`src/rtl/parallel_serial_if.sv`:
```
// DAC serializer bus: frame clock, sample load strobe,
// serial output and status pulses.
interface parallel_serial_if #(
  parameter int DATA_W = 32
);
  logic              i_lrclk;
  logic [DATA_W-1:0] i_data_parallel_DAC;
  logic              i_load_DAC;
  logic              o_data_serial_DAC;
  logic              o_busy;
  logic              o_frame_done;
  logic              o_underrun;
  logic              o_overrun;

  modport master (
    output i_lrclk,
    output i_data_parallel_DAC,
    output i_load_DAC,
    input  o_data_serial_DAC,
    input  o_busy,
    input  o_frame_done,
    input  o_underrun,
    input  o_overrun
  );

  modport slave (
    input  i_lrclk,
    input  i_data_parallel_DAC,
    input  i_load_DAC,
    output o_data_serial_DAC,
    output o_busy,
    output o_frame_done,
    output o_underrun,
    output o_overrun
  );
endinterface

```
`src/rtl/parallel_serial.sv`:
```
// DAC serializer: one held sample per frame, shifted
// out MSB-first after each rising edge of the frame clock.
module parallel_serial #(
  parameter int DATA_W = 32,
  parameter int CNT_W  = 5
) (
  input logic               i_clk,
  input logic               i_rst_n,
  parallel_serial_if.slave  bus
);

  typedef enum logic [1:0] {
    IDLE  = 2'd0,
    SHIFT = 2'd1,
    DONE  = 2'd2
  } state_t;

  state_t            state;
  logic [DATA_W-1:0] hold_q;
  logic              hold_valid;
  logic [DATA_W-1:0] shift_q;
  logic [CNT_W-1:0]  count_q;
  logic              lrclk_q;
  logic              frame_done_q;
  logic              underrun_q;
  logic              overrun_q;

  logic lr_rise;
  logic start;
  logic consume;
  logic bypass;
  logic load;

  assign load    = bus.i_load_DAC;
  assign lr_rise = bus.i_lrclk & ~lrclk_q;
  assign start   = (state == IDLE) & lr_rise;
  assign consume = start & hold_valid;
  // Empty hold plus a same-cycle load feeds the shifter directly
  assign bypass  = start & ~hold_valid & load;

  always_ff @(posedge i_clk or negedge i_rst_n) begin
    if (!i_rst_n) begin
      state        <= IDLE;
      hold_q       <= '0;
      hold_valid   <= 1'b0;
      shift_q      <= '0;
      count_q      <= '0;
      lrclk_q      <= 1'b0;
      frame_done_q <= 1'b0;
      underrun_q   <= 1'b0;
      overrun_q    <= 1'b0;
    end else begin
      lrclk_q      <= bus.i_lrclk;
      frame_done_q <= 1'b0;
      underrun_q   <= start & ~hold_valid & ~load;
      overrun_q    <= load & hold_valid & ~consume;

      if (load && !bypass) begin
        hold_q     <= bus.i_data_parallel_DAC;
        hold_valid <= 1'b1;
      end else if (consume) begin
        hold_valid <= 1'b0;
      end

      case (state)
        IDLE: begin
          if (start) begin
            state   <= SHIFT;
            count_q <= CNT_W'(DATA_W - 1);
            if (hold_valid)
              shift_q <= hold_q;
            else if (load)
              shift_q <= bus.i_data_parallel_DAC;
            else
              shift_q <= '0;
          end
        end
        SHIFT: begin
          shift_q <= {shift_q[DATA_W-2:0], 1'b0};
          if (count_q == '0) begin
            state        <= DONE;
            frame_done_q <= 1'b1;
          end else begin
            count_q <= count_q - 1'b1;
          end
        end
        DONE: begin
          state <= IDLE;
        end
        default: begin
          state   <= IDLE;
          shift_q <= '0;
          count_q <= '0;
        end
      endcase
    end
  end

  assign bus.o_data_serial_DAC = (state == SHIFT)
                               & shift_q[DATA_W-1];
  assign bus.o_busy       = (state == SHIFT) | (state == DONE);
  assign bus.o_frame_done = frame_done_q;
  assign bus.o_underrun   = underrun_q;
  assign bus.o_overrun    = overrun_q;

endmodule

```
`src/flat_wrapper.sv`:
```
// flat-port wrapper written by rule: the top's interface ports become plain ports
module parallel_serial_flat 
#(
  parameter int DATA_W = 32,
  parameter int CNT_W  = 5
)
  (i_clk, i_rst_n, bus_i_lrclk, bus_i_data_parallel_DAC, bus_i_load_DAC, bus_o_data_serial_DAC, bus_o_busy, bus_o_frame_done, bus_o_underrun, bus_o_overrun);
  parallel_serial_if #(.DATA_W(DATA_W)) bus_i ();
  input logic i_clk;
  input logic i_rst_n;
  input wire logic [$bits(bus_i.i_lrclk)-1:0] bus_i_lrclk;
  input wire logic [$bits(bus_i.i_data_parallel_DAC)-1:0] bus_i_data_parallel_DAC;
  input wire logic [$bits(bus_i.i_load_DAC)-1:0] bus_i_load_DAC;
  output wire logic [$bits(bus_i.o_data_serial_DAC)-1:0] bus_o_data_serial_DAC;
  output wire logic [$bits(bus_i.o_busy)-1:0] bus_o_busy;
  output wire logic [$bits(bus_i.o_frame_done)-1:0] bus_o_frame_done;
  output wire logic [$bits(bus_i.o_underrun)-1:0] bus_o_underrun;
  output wire logic [$bits(bus_i.o_overrun)-1:0] bus_o_overrun;
  assign bus_i.i_lrclk = bus_i_lrclk;
  assign bus_i.i_data_parallel_DAC = bus_i_data_parallel_DAC;
  assign bus_i.i_load_DAC = bus_i_load_DAC;
  assign bus_o_data_serial_DAC = bus_i.o_data_serial_DAC;
  assign bus_o_busy = bus_i.o_busy;
  assign bus_o_frame_done = bus_i.o_frame_done;
  assign bus_o_underrun = bus_i.o_underrun;
  assign bus_o_overrun = bus_i.o_overrun;
  parallel_serial #(.DATA_W(DATA_W), .CNT_W(CNT_W)) u_core (.i_clk(i_clk), .i_rst_n(i_rst_n), .bus(bus_i));
endmodule
```
`config.mk`:
```
export PLATFORM = ihp-sg13g2
export DESIGN_NAME = parallel_serial_flat
export DESIGN_NICKNAME = d
export VERILOG_FILES = /design/src/rtl/parallel_serial_if.sv /design/src/rtl/parallel_serial.sv /design/src/flat_wrapper.sv
export SDC_FILE = /design/constraint.sdc
export NUM_CORES = 1
export LEC_CHECK = 0
export BUFFER_PORTS_ARGS = -buffer_cell sg13g2_buf_2
export CELL_PAD_IN_SITES_DETAIL_PLACEMENT = 0
export CELL_PAD_IN_SITES_GLOBAL_PLACEMENT = 1
export CORE_ASPECT_RATIO = 2
export CORE_MARGIN = 18
export CORE_UTILIZATION = 45
export DETAILED_ROUTE_END_ITERATION = 6
export GPL_TIMING_DRIVEN = 1
export PLACE_DENSITY = 0.77
export SLEW_MARGIN = 15
export SYNTH_ARGS = -nofsm -noshare
export SYNTH_HDL_FRONTEND = slang
export SYNTH_SLANG_ARGS = --single-unit
```
`constraint.sdc`:
```
create_clock -name i_clk -period 1.2 [get_ports i_clk]
set_input_delay 0.24 -clock i_clk [delete_from_list [all_inputs] [get_ports i_clk]]
set_output_delay 0.24 -clock i_clk [all_outputs]
set_load 0.05 [all_outputs]
```
---- Word level (Yosys, flattened, before mapping) ----
Cells that the tools add are included.
storage, ports and cells
  bits of input ports ..................... 36
  word-level logic and storage cells ...... 52
  output and inout bits ................... 5
  flip-flop bits (word level) ............. 76
cells by class
  reductions and logical operators ........ 8
  muxes and demuxes ....................... 14
  bitwise logic cells ..................... 15
  equal/unequal tests ..................... 5
  add/subtract/negate cells ............... 1
operators by type and width
  kind                   number
  $mux W32               3
  $pmux W32 S3           1
  $pmux W5 S3            1
  $mux W5                2
  $and A1 B1 Y1          9
  $logic_not A5 Y1       1
  $not A1 Y1             5
  $sub A5 B1 Y5 const B  1
  $mux W1                4
  $mux W2                2
  $ne A2 B1 Y1 const B   2
  $pmux W2 S2            1
  $reduce_and A2 Y1      2
  $reduce_and A3 Y1      1
  $eq A2 B1 Y1 const B   1
  $eq A2 B2 Y1 const B   1
  $logic_not A2 Y1       1
  $ne A2 B2 Y1 const B   1
  $reduce_bool A2 Y1     1
  $logic_and A1 B1 Y1    1
  $logic_not A1 Y1       1
  $or A1 B1 Y1           1

---- Depth between registers and ports, before layout ----
Gate-level depths: netlist of run 1.
  depth in word-level cells ............... 8
  depth in mapped cells ................... 6
  gate-level depth less buffers ........... 4

---- Least setup slack after synthesis of run 1 ----
Ideal clock, no wire load.
  path kind ............................... register -> output
  start ................................... register u_core.state[0]
  end ..................................... output bus_o_busy
  stages on the path, launching flop included .. 4
  data arrival time ....................... 924 ps
  buffers on the path ..................... 2
  slack ................................... 36 ps
  cells stage by stage .................... dfrbpq_1 buf_1 buf_1 xor2_1
between the ends
  word-level cells in the longest chain between the ends .. 2
  elaborated cells on any way between the ends .. 3
  classes of those cells .................. eq/ne (2); bitwise (1)
ends and longest elaborated chain
  element                                              RTL line                RTL
  start, declared                                      parallel_serial.sv:18   state_t state;
  start signal, assigned                               parallel_serial.sv:43   state <= IDLE;
  start signal, assigned                               parallel_serial.sv:68   state <= SHIFT;
  start signal, assigned                               parallel_serial.sv:81   state <= DONE;
  $eq A2 B1 Y1 / $eq A2 B2 Y1 (equally long branches)  parallel_serial.sv:101  assign bus.o_busy = (state == SHIFT) | (state == DONE);
  $or A1 B1 Y1 *                                       parallel_serial.sv:101
  end, declared                                        flat_wrapper.sv:15      output wire logic [$bits(bus_i.o_busy)-1:0] bus_o_busy;
Every way passes the cells marked *; elsewhere a longest branch is shown, timed or not.

---- Worst setup path after layout of run 1 ----
Ends and elaborated chain as after synthesis.

==> results of run 1 <==
==> worst reg2reg max path, delay by kind of cell, from the launching register on <==
family | cells | stage delay, ps
compound gates | 1 | 150
buf+inv | 3 | 300
mux | 1 | 180
flops | 1 | 200
simple gates | 1 | 140
==> power groups by stage <==
stage / logic (mW) / clock network, mW / registers (mW)
floorplan: 1.02 / 0 / 4.42
global placement: 1.51 / 0 / 4.47
detailed placement: 1.54 / 0 / 4.48
CTS: 1.56 / 2.87 / 4.46
global route: 1.84 / 2.97 / 4.51
finish: 1.67 / 2.82 / 4.47
==> cells by family (layout without fill, tap and decap cells) <==
| family | Yosys count | in the layout |
|---|---|---|
| flip-flops | 76 | 76 |
| XOR/XNOR | 1 | 1 |
| AND/OR/NAND/NOR | 58 | 58 |
| AO/OA/AOI/OAI | 109 | 109 |
| buffers and inverters | 28 | 134 |
| multiplexers | 32 | 32 |
==> cell type report <==
cell class | count | area (um2)
multi-input combinational | 200 | 2255
fill | 733 | 6044
inverter | 3 | 21.77
clock inverter | 4 | 21.77
timing repair buffer | 110 | 1074
sequential | 76 | 3725
clock buffer | 17 | 749.3
==> metrics by stage <==
step | std cells | setup TNS [ps] | instance area [um2] | worst slack, ps
floorplan | 304 | 0 | 6318 | 36.44
global placement | 382 | -537.3 | 6964 | -33.09
detailed placement | 382 | -842.4 | 6964 | -66.52
CTS | 404 | -35.24 | 7749 | -35.24
global route | 410 | 0 | 7847 | 3.436
finish | 410 | 0 | 7847 | 62.50
==> per-layer routing <==
metal	up-vias	part of all wire [%]
Metal3	39	38
Metal4	0	1.5
Metal5	-	0
Metal1	1406	-
Metal2	1287	61
==> cell usage after synthesis (all sizes together) (2+ instances only) <==
master,instances,area share (%)
mux2,32,9.2
a221oi,31,7.1
nor2,4,0.52
o21ai,38,5.5
nand3,3,0.43
or2,2,0.29
nor3,5,0.83
a21oi,34,4.9
inv,3,0.29
buf,25,5.1
nor4,2,0.34
a21o,4,0.80
nor2b,2,0.34
nand2,35,4.0
a22oi,2,0.34
dfrbpq,76,59
==> placed cells by master, fill, tap and decap left out, drive strengths merged, types with 2 or more instances in the layout <==
master	count
mux2	32
a221oi	31
or2	2
nor2	4
nand3	3
nor3	5
a22oi	2
buf	127
a21oi	34
nand2	35
a21o	4
nor2b	2
inv	7
dfrbpq	76
o21ai	38
nor4	2
==> how the worst min path moves through the flow <==
stage	start	endpoint
global route	bus_i_lrclk	u_core.lrclk_q
CTS	bus_i_lrclk	u_core.lrclk_q
floorplan	u_core.shift_q[31]	u_core.shift_q[31]
finish	bus_i_lrclk	u_core.lrclk_q
global placement	u_core.shift_q[5]	u_core.shift_q[5]
detailed placement	u_core.shift_q[1]	u_core.shift_q[1]
==> sequential cells by signal, summed over array words and instances (netlist names) <==
register,cells
u_core.lrclk_q,1
u_core.bus.o_frame_done,1
u_core.shift_q,32
u_core.state,2
u_core.bus.o_overrun,1
u_core.bus.o_underrun,1
u_core.hold_valid,1
u_core.hold_q,32
u_core.count_q,5
==> repair_timing <==
item	4_1_cts	5_1_grt
endpoints found under the setup margin	2	5
hold buffers	0	0
setup buffers	1	6
resized for setup	2	9
pin swaps	1	2
endpoints found under the hold margin	0	0
==> impl_metrics.py, run 1 <==
metrics = {
    "pwr": {
        "power.leakage_nw": 437.9,
        "ir_worst_vdd_mv": 24.36,
        "p_per_area_nw_per_um2": 1141,
        "comb_power_share_pct": 18.6,
        "switching_share_pct": 22.16,
        "switching_power_mw": 1.984,
        "power_frac_clock_pct": 31.5,
        "sequentialPowerShare_pct": 49.9,
        "internal_power_mw": 6.971,
        "finalPower_mw": 8.955,
    },
    "cells_and_area": {
        "n_antenna_cell": 0,
        "drive_gt1_share_pct": 22.44,
        "finalNetCount": 444,
        "area_growth_pct": 24.21,
        "final_util_pct": 56.49,
    },
    "synth": {
        "synth-seq-cells": 76,
        "ys_types": 29,
        "syn-cell-area_um2": 6318,
        "synth.mux.area_fraction_pct": 9.190,
        "syn_avg_cell_area_um2": 20.78,
        "synth_compound_area_share_pct": 18.61,
        "synth_fp_nets": 340,
        "synth_seq_area_share_pct": 58.93,
        "yosys_warnings": 1,
        "syn_inst": 304,
        "synth_ff_type": "dfrbpq_1",
        "synthSimpleGateAreaFrac_pct": 7.668,
        "synth_xor_area_share_pct": 0.2298,
        "synth_comb_area_leader": "compound AO/OA/AOI/OAI gates",
    },
    "placement": {
        "hpwl_um": 8969,
        "gp_congestion": 0.4825,
        "port_buffers": 40,
    },
    "global_routing": {
        "antenna_found_initial": 0,
        "grt_use_metal4_pct": 0,
        "grt_max_degree": 17,
        "grt_use_metal2_pct": 19.49,
        "grt_pass1_wl_um": 18540,
        "grtUsageTotal_pct": 6.972,
        "metal3_usage_pct": 9.434,
        "grt_pass1_vias": 2829,
        "grt.overflow.total": 0,
        "busiest_layer": "Metal2",
    },
    "sta": {
        "max_freq_mhz": 879.1,
        "slew_violations": 0,
        "drv_fanout": 1,
        "final.min_clock_period_ps": 1138,
        "slew_headroom_pct": 91.05,
        "worstMarginPinSlew_ps": 224.5,
        "period_share_pct": 94.79,
        "hold_ws_ps": 53.86,
        "hold_violations": 0,
        "setup_violations": 0,
        "fin_skew_ps": 5.622,
        "rsz0062_at_grt": "false",
    },
    "detailed_routing": {
        "wl_per_cell_um": 28.58,
        "wl_metal3_um": 4394,
        "wl_metal2_um": 7145,
        "drt_wl_total_um": 11720,
        "drt_iter0_markers": 199,
        "dr.pass1.iters": 4,
        "via_count": 2732,
        "avgViaCountPerCell": 6.663,
        "ant_nets": 0,
        "wl_metal4_um": 176,
        "drc": 0,
    },
    "worst_setup_path": {
        "startpoint": "u_core.state[0]",
        "r2r_end": "u_core.hold_q[5]",
        "crit_path_max_incr_delay_ps": 200,
        "cp.arrival_ps": 900,
        "crit_family": "buffers and inverters",
        "path_cells": "buf_8 > buf_8 > xor2_1 > buf_8",
        "crit_cells": 4,
        "crit_end": "bus_o_busy",
        "critPathMaxFanout": 6,
        "path_buf_inv": 3,
        "criticalPathCategory": "reg -> out",
        "worstSetupStartpointType": "register",
        "worstPathRequired_ps": 960,
        "r2r_slack_ps": 110,
        "cpMaxStageDelayCell": "dfrbpq_2",
        "path_common_cell": "buf_8",
        "reg2regPathDepth": 6,
        "r2r-start": "u_core.state[0]",
        "cp-end-kind": "primary output",
    },
    "clock_network": {
        "h-tree-depth": 4,
        "clkTransAtPathRegs_ps": 30,
        "clockBufferDepth": 2,
        "clk_latency_ps": 290,
        "cts_root_buf": "buf_8",
        "numCtsBuffers": 17,
        "clkSinkCount": 76,
        "cts_tree": "built",
    },
    "worst_hold_path": {
        "hold_depth": 1,
        "hold_path.class": "in -> reg",
    },
    "status": {
        "failed_checks": "max-fanout violations",
        "status": "finished, violations left",
    },
    "run": {
        "maxCapViolCount": 0,
    },
    "floorplan": {
        "core-area_um2": 13890,
        "taps": 0,
        "start_util_pct": 45.48,
        "die_h_um": 203.6,
        "placementRows": 44,
        "io_pins": 41,
        "die_w_um": 119.8,
        "dieArea_um2": 24380,
    },
}
Note: power is estimated with default switching activity, not from simulation.
==> run 2, diff against run 1 <==
- clock period: 1.2 -> 1.1 ns (I/O delays scaled with it)
==> run 2 against run 1 <==
- the flow finishes with violations (max-fanout violations, negative setup slack)
- largest power group unchanged
- cell area rose by 2.4%
- global-route usage barely moved
- critical endpoint unchanged
- critical path depth did not move
- worst hold slack got worse by 29 ps
==> impl_metrics.py, run 2 (synthesis gave the netlist of run 1 again) <==
metrics = {
    "pwr": {
        "finalPower_mw": 9.931,
        "power.leakage_nw": 433.9,
        "p_per_area_nw_per_um2": 1236,
        "ir_worst_vdd_mv": 9.483,
    },
    "placement": {
        "dpl_cell_area_um2": 7029,
        "gp_congestion": 0.4821,
        "dp_cells": 378,
        "pre_cts_ws_ps": -136.9,
        "hpwl_um": 8616,
        "port_buffers": 40,
    },
    "cells_and_area": {
        "regArea_um2": 3729,
        "num-fill-cells": 721,
        "final_area_um2": 8034,
        "reg_top3": "u_core.hold_q (32), u_core.shift_q (32), u_core.count_q (5)",
        "final_common_cell": "dfrbpq_1",
        "finalNetCount": 440,
        "final_util_pct": 57.84,
        "n_antenna_cell": 0,
        "drive_gt1_share_pct": 24.88,
        "mostFrequentLayoutCells": "dfrbpq_1 (73), buf_2 (51), o21ai_1 (38)",
        "area_growth_pct": 27.17,
        "multi_input_area_um2": 2257,
        "layout.cells.non_filler": 406,
    },
    "global_routing": {
        "antenna_found_initial": 0,
        "grt.overflow.total": 0,
        "grt_pass1_vias": 2797,
        "grt_pass1_wl_um": 18590,
        "grt_max_degree": 17,
        "grtUsageTotal_pct": 6.976,
    },
    "detailed_routing": {
        "drc": 0,
        "ant_nets": 0,
        "via_count": 2683,
        "wl_per_cell_um": 28.55,
        "dr.pass1.iters": 4,
        "drt_wl_total_um": 11590,
        "avgViaCountPerCell": 6.608,
        "drt_iter0_markers": 200,
    },
    "worst_setup_path": {
        "cp.arrival_ps": 880,
        "cp-end-kind": "primary output",
        "r2r_slack_ps": 30,
        "criticalPathCategory": "reg -> out",
        "worstPathRequired_ps": 880,
        "worstSetupStartpointType": "register",
        "critPathMaxFanout": 2,
    },
    "status": {
        "failed_checks": "max-fanout violations, negative setup slack",
        "status": "finished, violations left",
    },
    "clock_network": {
        "clkSinkCount": 76,
        "h-tree-depth": 4,
        "clockBufferDepth": 2,
        "cts_root_buf": "buf_8",
        "numCtsBuffers": 17,
        "clkTransAtPathRegs_ps": 30,
        "holdBufCountCts": 0,
        "clk_latency_ps": 300,
        "cts_tree": "built",
    },
    "floorplan": {
        "start_util_pct": 45.48,
        "core-area_um2": 13890,
        "placementRows": 44,
        "die_w_um": 119.8,
        "dieArea_um2": 24380,
        "taps": 0,
        "io_pins": 41,
        "die_h_um": 203.6,
    },
    "sta": {
        "setup_violations": 1,
        "period_share_pct": 100.1,
        "slew_violations": 0,
        "slew_headroom_pct": 90.77,
        "hold_violations": 0,
        "worstMarginPinSlew_ps": 231.5,
        "drv_fanout": 1,
        "final.min_clock_period_ps": 1101,
        "rsz0062_at_grt": "true",
        "max_freq_mhz": 908.6,
        "setup_ws_ps": -0.6205,
        "fin_skew_ps": 7.336,
    },
    "run": {
        "maxCapViolCount": 0,
    },
    "worst_hold_path": {
        "hold_path.class": "in -> reg",
    },
}
[run 2: worst paths after layout]
path / depth (start not counted) / from / endpoint
max: 4 / u_core.state[0] / bus_o_busy
min: 1 / bus_i_lrclk / u_core.lrclk_q
max reg2reg: 7 / u_core.state[0] / u_core.shift_q[2]
min reg2reg: 2 / u_core.shift_q[6] / u_core.shift_q[6]
max in group asynchronous: 3 / i_rst_n / u_core.shift_q[7]
min in group asynchronous: 1 / i_rst_n / u_core.hold_q[1]
[run 2: metrics by stage]
step,hold WS (ps),setup TNS [ps]
2_1_floorplan,252.2,0
3_3_place_gp,273.4,-3350
3_5_place_dp,278.9,-3114
4_1_cts,15.44,-9.858
5_1_grt,7.148,-537.8
6_report,25.20,-0.6205
[run 2: cell type report]
| type | count | area share [%] |
|---|---|---|
| flip-flops and latches | 76 | 46.41 |
| multi-input cells | 200 | 28.09 |
| repair buffers | 106 | 15.67 |
| clock buffers | 17 | 9.327 |
| clock inverters | 4 | 0.2710 |
| inverters | 3 | 0.2258 |
[run 2: metal layers]
metal | up-vias | global-route usage (%) | wire length (um)
Metal3 | 46 | 9.419 | 4373
Metal2 | 1239 | 19.53 | 7020
Metal5 | - | 0 | 0
Metal1 | 1398 | - | -
Metal4 | 0 | 0 | 198
[run 2: timing repair]
item                                    4_1_cts  5_1_grt
pin swaps                                     1        3
endpoints found under the setup margin        2       42
setup buffers                                 3        4
gates resized for setup                      15       11
[run 2: worst max-delay path: stages (launching register included)]
cell and delay (ps):
dfrbpq_2 200, buf_8 80, buf_16 60, xor2_1 130, buf_8 120
[run 2: report_power, final]
part           switching, mW  internal [mW]
sequential             0.257           4.61
combinational           1.03          0.953
clock                  0.898           2.18
total                   2.18           7.75
==> run 3, diff against run 2 <==
- CORE_UTILIZATION: 45 -> 43
- clock period: 1.1 -> 0.9 ns (I/O delays scaled with it)
==> run 3 against run 2 <==
- the flow still finishes with violations (max-fanout violations, negative setup slack)
- utilization grew 4.8 points
- global-route usage grew 0.17 points
- combinational power rose by 86%
- clock-buffer cell count unchanged
- critical endpoint is now bus_o_data_serial_DAC
- largest power group unchanged
==> impl_metrics.py, run 3 (synthesis gave the netlist of run 1 again) <==
metrics = {
    "clock_network": {
        "clkSinkCount": 76,
        "cts_root_buf": "buf_8",
        "holdBufCountCts": 0,
        "clkTransAtPathRegs_ps": 30,
        "clockBufferDepth": 2,
        "cts_tree": "built",
        "h-tree-depth": 4,
        "clk_latency_ps": 290,
        "numCtsBuffers": 17,
    },
    "status": {
        "failed_checks": "max-fanout violations, negative setup slack",
        "status": "finished, violations left",
    },
    "cells_and_area": {
        "num-fill-cells": 689,
        "final_common_cell": "dfrbpq_1",
        "area_growth_pct": 44.11,
        "mostFrequentLayoutCells": "dfrbpq_1 (74), buf_2 (52), buf_8 (43)",
        "reg_top3": "u_core.hold_q (32), u_core.shift_q (32), u_core.count_q (5)",
        "finalNetCount": 476,
        "multi_input_area_um2": 2457,
        "regArea_um2": 3727,
        "drive_gt1_share_pct": 37.78,
        "n_antenna_cell": 0,
    },
    "sta": {
        "drv_fanout": 1,
        "slew_headroom_pct": 91.05,
        "final.setup.tns_ps": -10120,
        "slew_violations": 0,
        "hold_violations": 0,
        "setup_violations": 72,
        "fin_skew_ps": 4.337,
        "rsz0062_at_grt": "true",
        "final.min_clock_period_ps": 1116,
        "period_share_pct": 124.0,
        "setup_ws_ps": -216.4,
        "worstMarginPinSlew_ps": 224.4,
        "max_freq_mhz": 895.7,
    },
    "detailed_routing": {
        "drc": 0,
        "avgViaCountPerCell": 6.633,
        "wl_metal4_um": 591,
        "dr.pass1.iters": 6,
        "wl_metal3_um": 4815,
        "wl_metal2_um": 7850,
        "wl_per_cell_um": 30.01,
        "ant_nets": 0,
        "via_count": 2932,
        "drt_iter0_markers": 168,
        "drt_wl_total_um": 13260,
    },
    "worst_setup_path": {
        "crit_end": "bus_o_data_serial_DAC",
        "reg2regPathDepth": 7,
        "cp.arrival_ps": 940,
        "r2r_end": "u_core.hold_q[21]",
        "worstPathRequired_ps": 720,
        "cp-end-kind": "primary output",
        "critPathMaxFanout": 2,
        "r2r_slack_ps": -210,
        "criticalPathCategory": "reg -> out",
        "worstSetupStartpointType": "register",
        "r2r-start": "u_core.state[0]",
        "startpoint": "u_core.state[0]",
    },
    "floorplan": {
        "die_h_um": 207.4,
        "start_util_pct": 43.47,
        "core-area_um2": 14530,
        "io_pins": 41,
        "taps": 0,
        "die_w_um": 121.7,
        "placementRows": 45,
        "dieArea_um2": 25250,
    },
    "placement": {
        "gp_congestion": 0.4751,
        "hpwl_um": 9094,
        "port_buffers": 40,
        "pre_cts_ws_ps": -329.4,
    },
    "global_routing": {
        "busiest_layer": "Metal2",
        "metal3_usage_pct": 9.671,
        "grt_use_metal4_pct": 0.1268,
        "grt_max_degree": 17,
        "grt.overflow.total": 0,
        "antenna_found_initial": 0,
        "grt_pass1_vias": 2968,
        "grt_pass1_wl_um": 19590,
        "grtUsageTotal_pct": 7.151,
        "grt_use_metal2_pct": 19.82,
    },
    "pwr": {
        "power.leakage_nw": 436.6,
        "comb_power_share_pct": 27.3,
        "power_frac_clock_pct": 28.0,
        "internal_power_mw": 10.35,
        "p_per_area_nw_per_um2": 1480,
        "ir_worst_vdd_mv": 6.498,
        "switching_power_mw": 3.123,
        "sequentialPowerShare_pct": 44.7,
        "switching_share_pct": 23.18,
    },
    "run": {
        "maxCapViolCount": 0,
    },
    "worst_hold_path": {
        "hold_depth": 2,
        "hold_path.class": "in -> reg",
    },
}
==> run 3: cell type report <==
type                            instances  share of cell area (%)
Sequential cell                        76                   40.93
Clock inverter                          4                  0.2391
Multi-Input combinational cell        200                   26.98
Timing Repair Buffer                  142                   23.40
Clock buffer                           17                   8.230
Inverter                                3                  0.2192
==> run 3: worst max-delay path, cell delays in order (launching register included) <==
cell      delay [ps]
dfrbpq_2         200
inv_2             50
buf_8             80
nor2_2            80
and2_2           140
buf_8             90
==> run 3: how the worst min path moves through the flow <==
stage	slack [ps]	startpoint	to
after floorplan	210	bus_i_lrclk	u_core.lrclk_q
after global placement	270	u_core.shift_q[17]	u_core.shift_q[17]
after detailed placement	280	u_core.shift_q[31]	u_core.shift_q[31]
after CTS	40	bus_i_lrclk	u_core.lrclk_q
after global routing	60	bus_i_lrclk	u_core.lrclk_q
final	60	bus_i_lrclk	u_core.lrclk_q
==> run 3: metal layers <==
metal	part of all wire, %	vias to the layer above
Metal5	0.045	-
Metal4	4.5	4
Metal3	36	89
Metal2	59	1360
Metal1	-	1479
==> run 3: through the flow <==
step	hold WS, ps	cells	power (mW)	area (um2)	util [%]
4_1_cts	35.06	433	12.79	8549	58.83
5_1_grt	56.92	442	13.95	9105	62.65
3_5_place_dp	275.9	399	8.568	7390	50.85
3_3_place_gp	272.4	399	8.505	7390	50.85
2_1_floorplan	212.2	304	7.267	6325	-
6_report	63.84	442	13.47	9105	62.65
==> run 3: timing repair <==
| item | CTS | global route |
|---|---|---|
| gates resized for setup | 44 | 64 |
| setup buffers | 13 | 14 |
| pin swaps | 9 | 17 |
| endpoints found under the setup margin | 68 | 73 |
==> run 3: power groups by stage <==
stage	Sequential [mW]	Clock, mW	Combinational, mW
6_report	6.02	3.77	3.68
5_1_grt	6.07	3.95	3.93
4_1_cts	5.94	3.81	3.04
3_5_place_dp	5.97	0	2.60
3_3_place_gp	5.95	0	2.56
2_1_floorplan	5.89	0	1.38
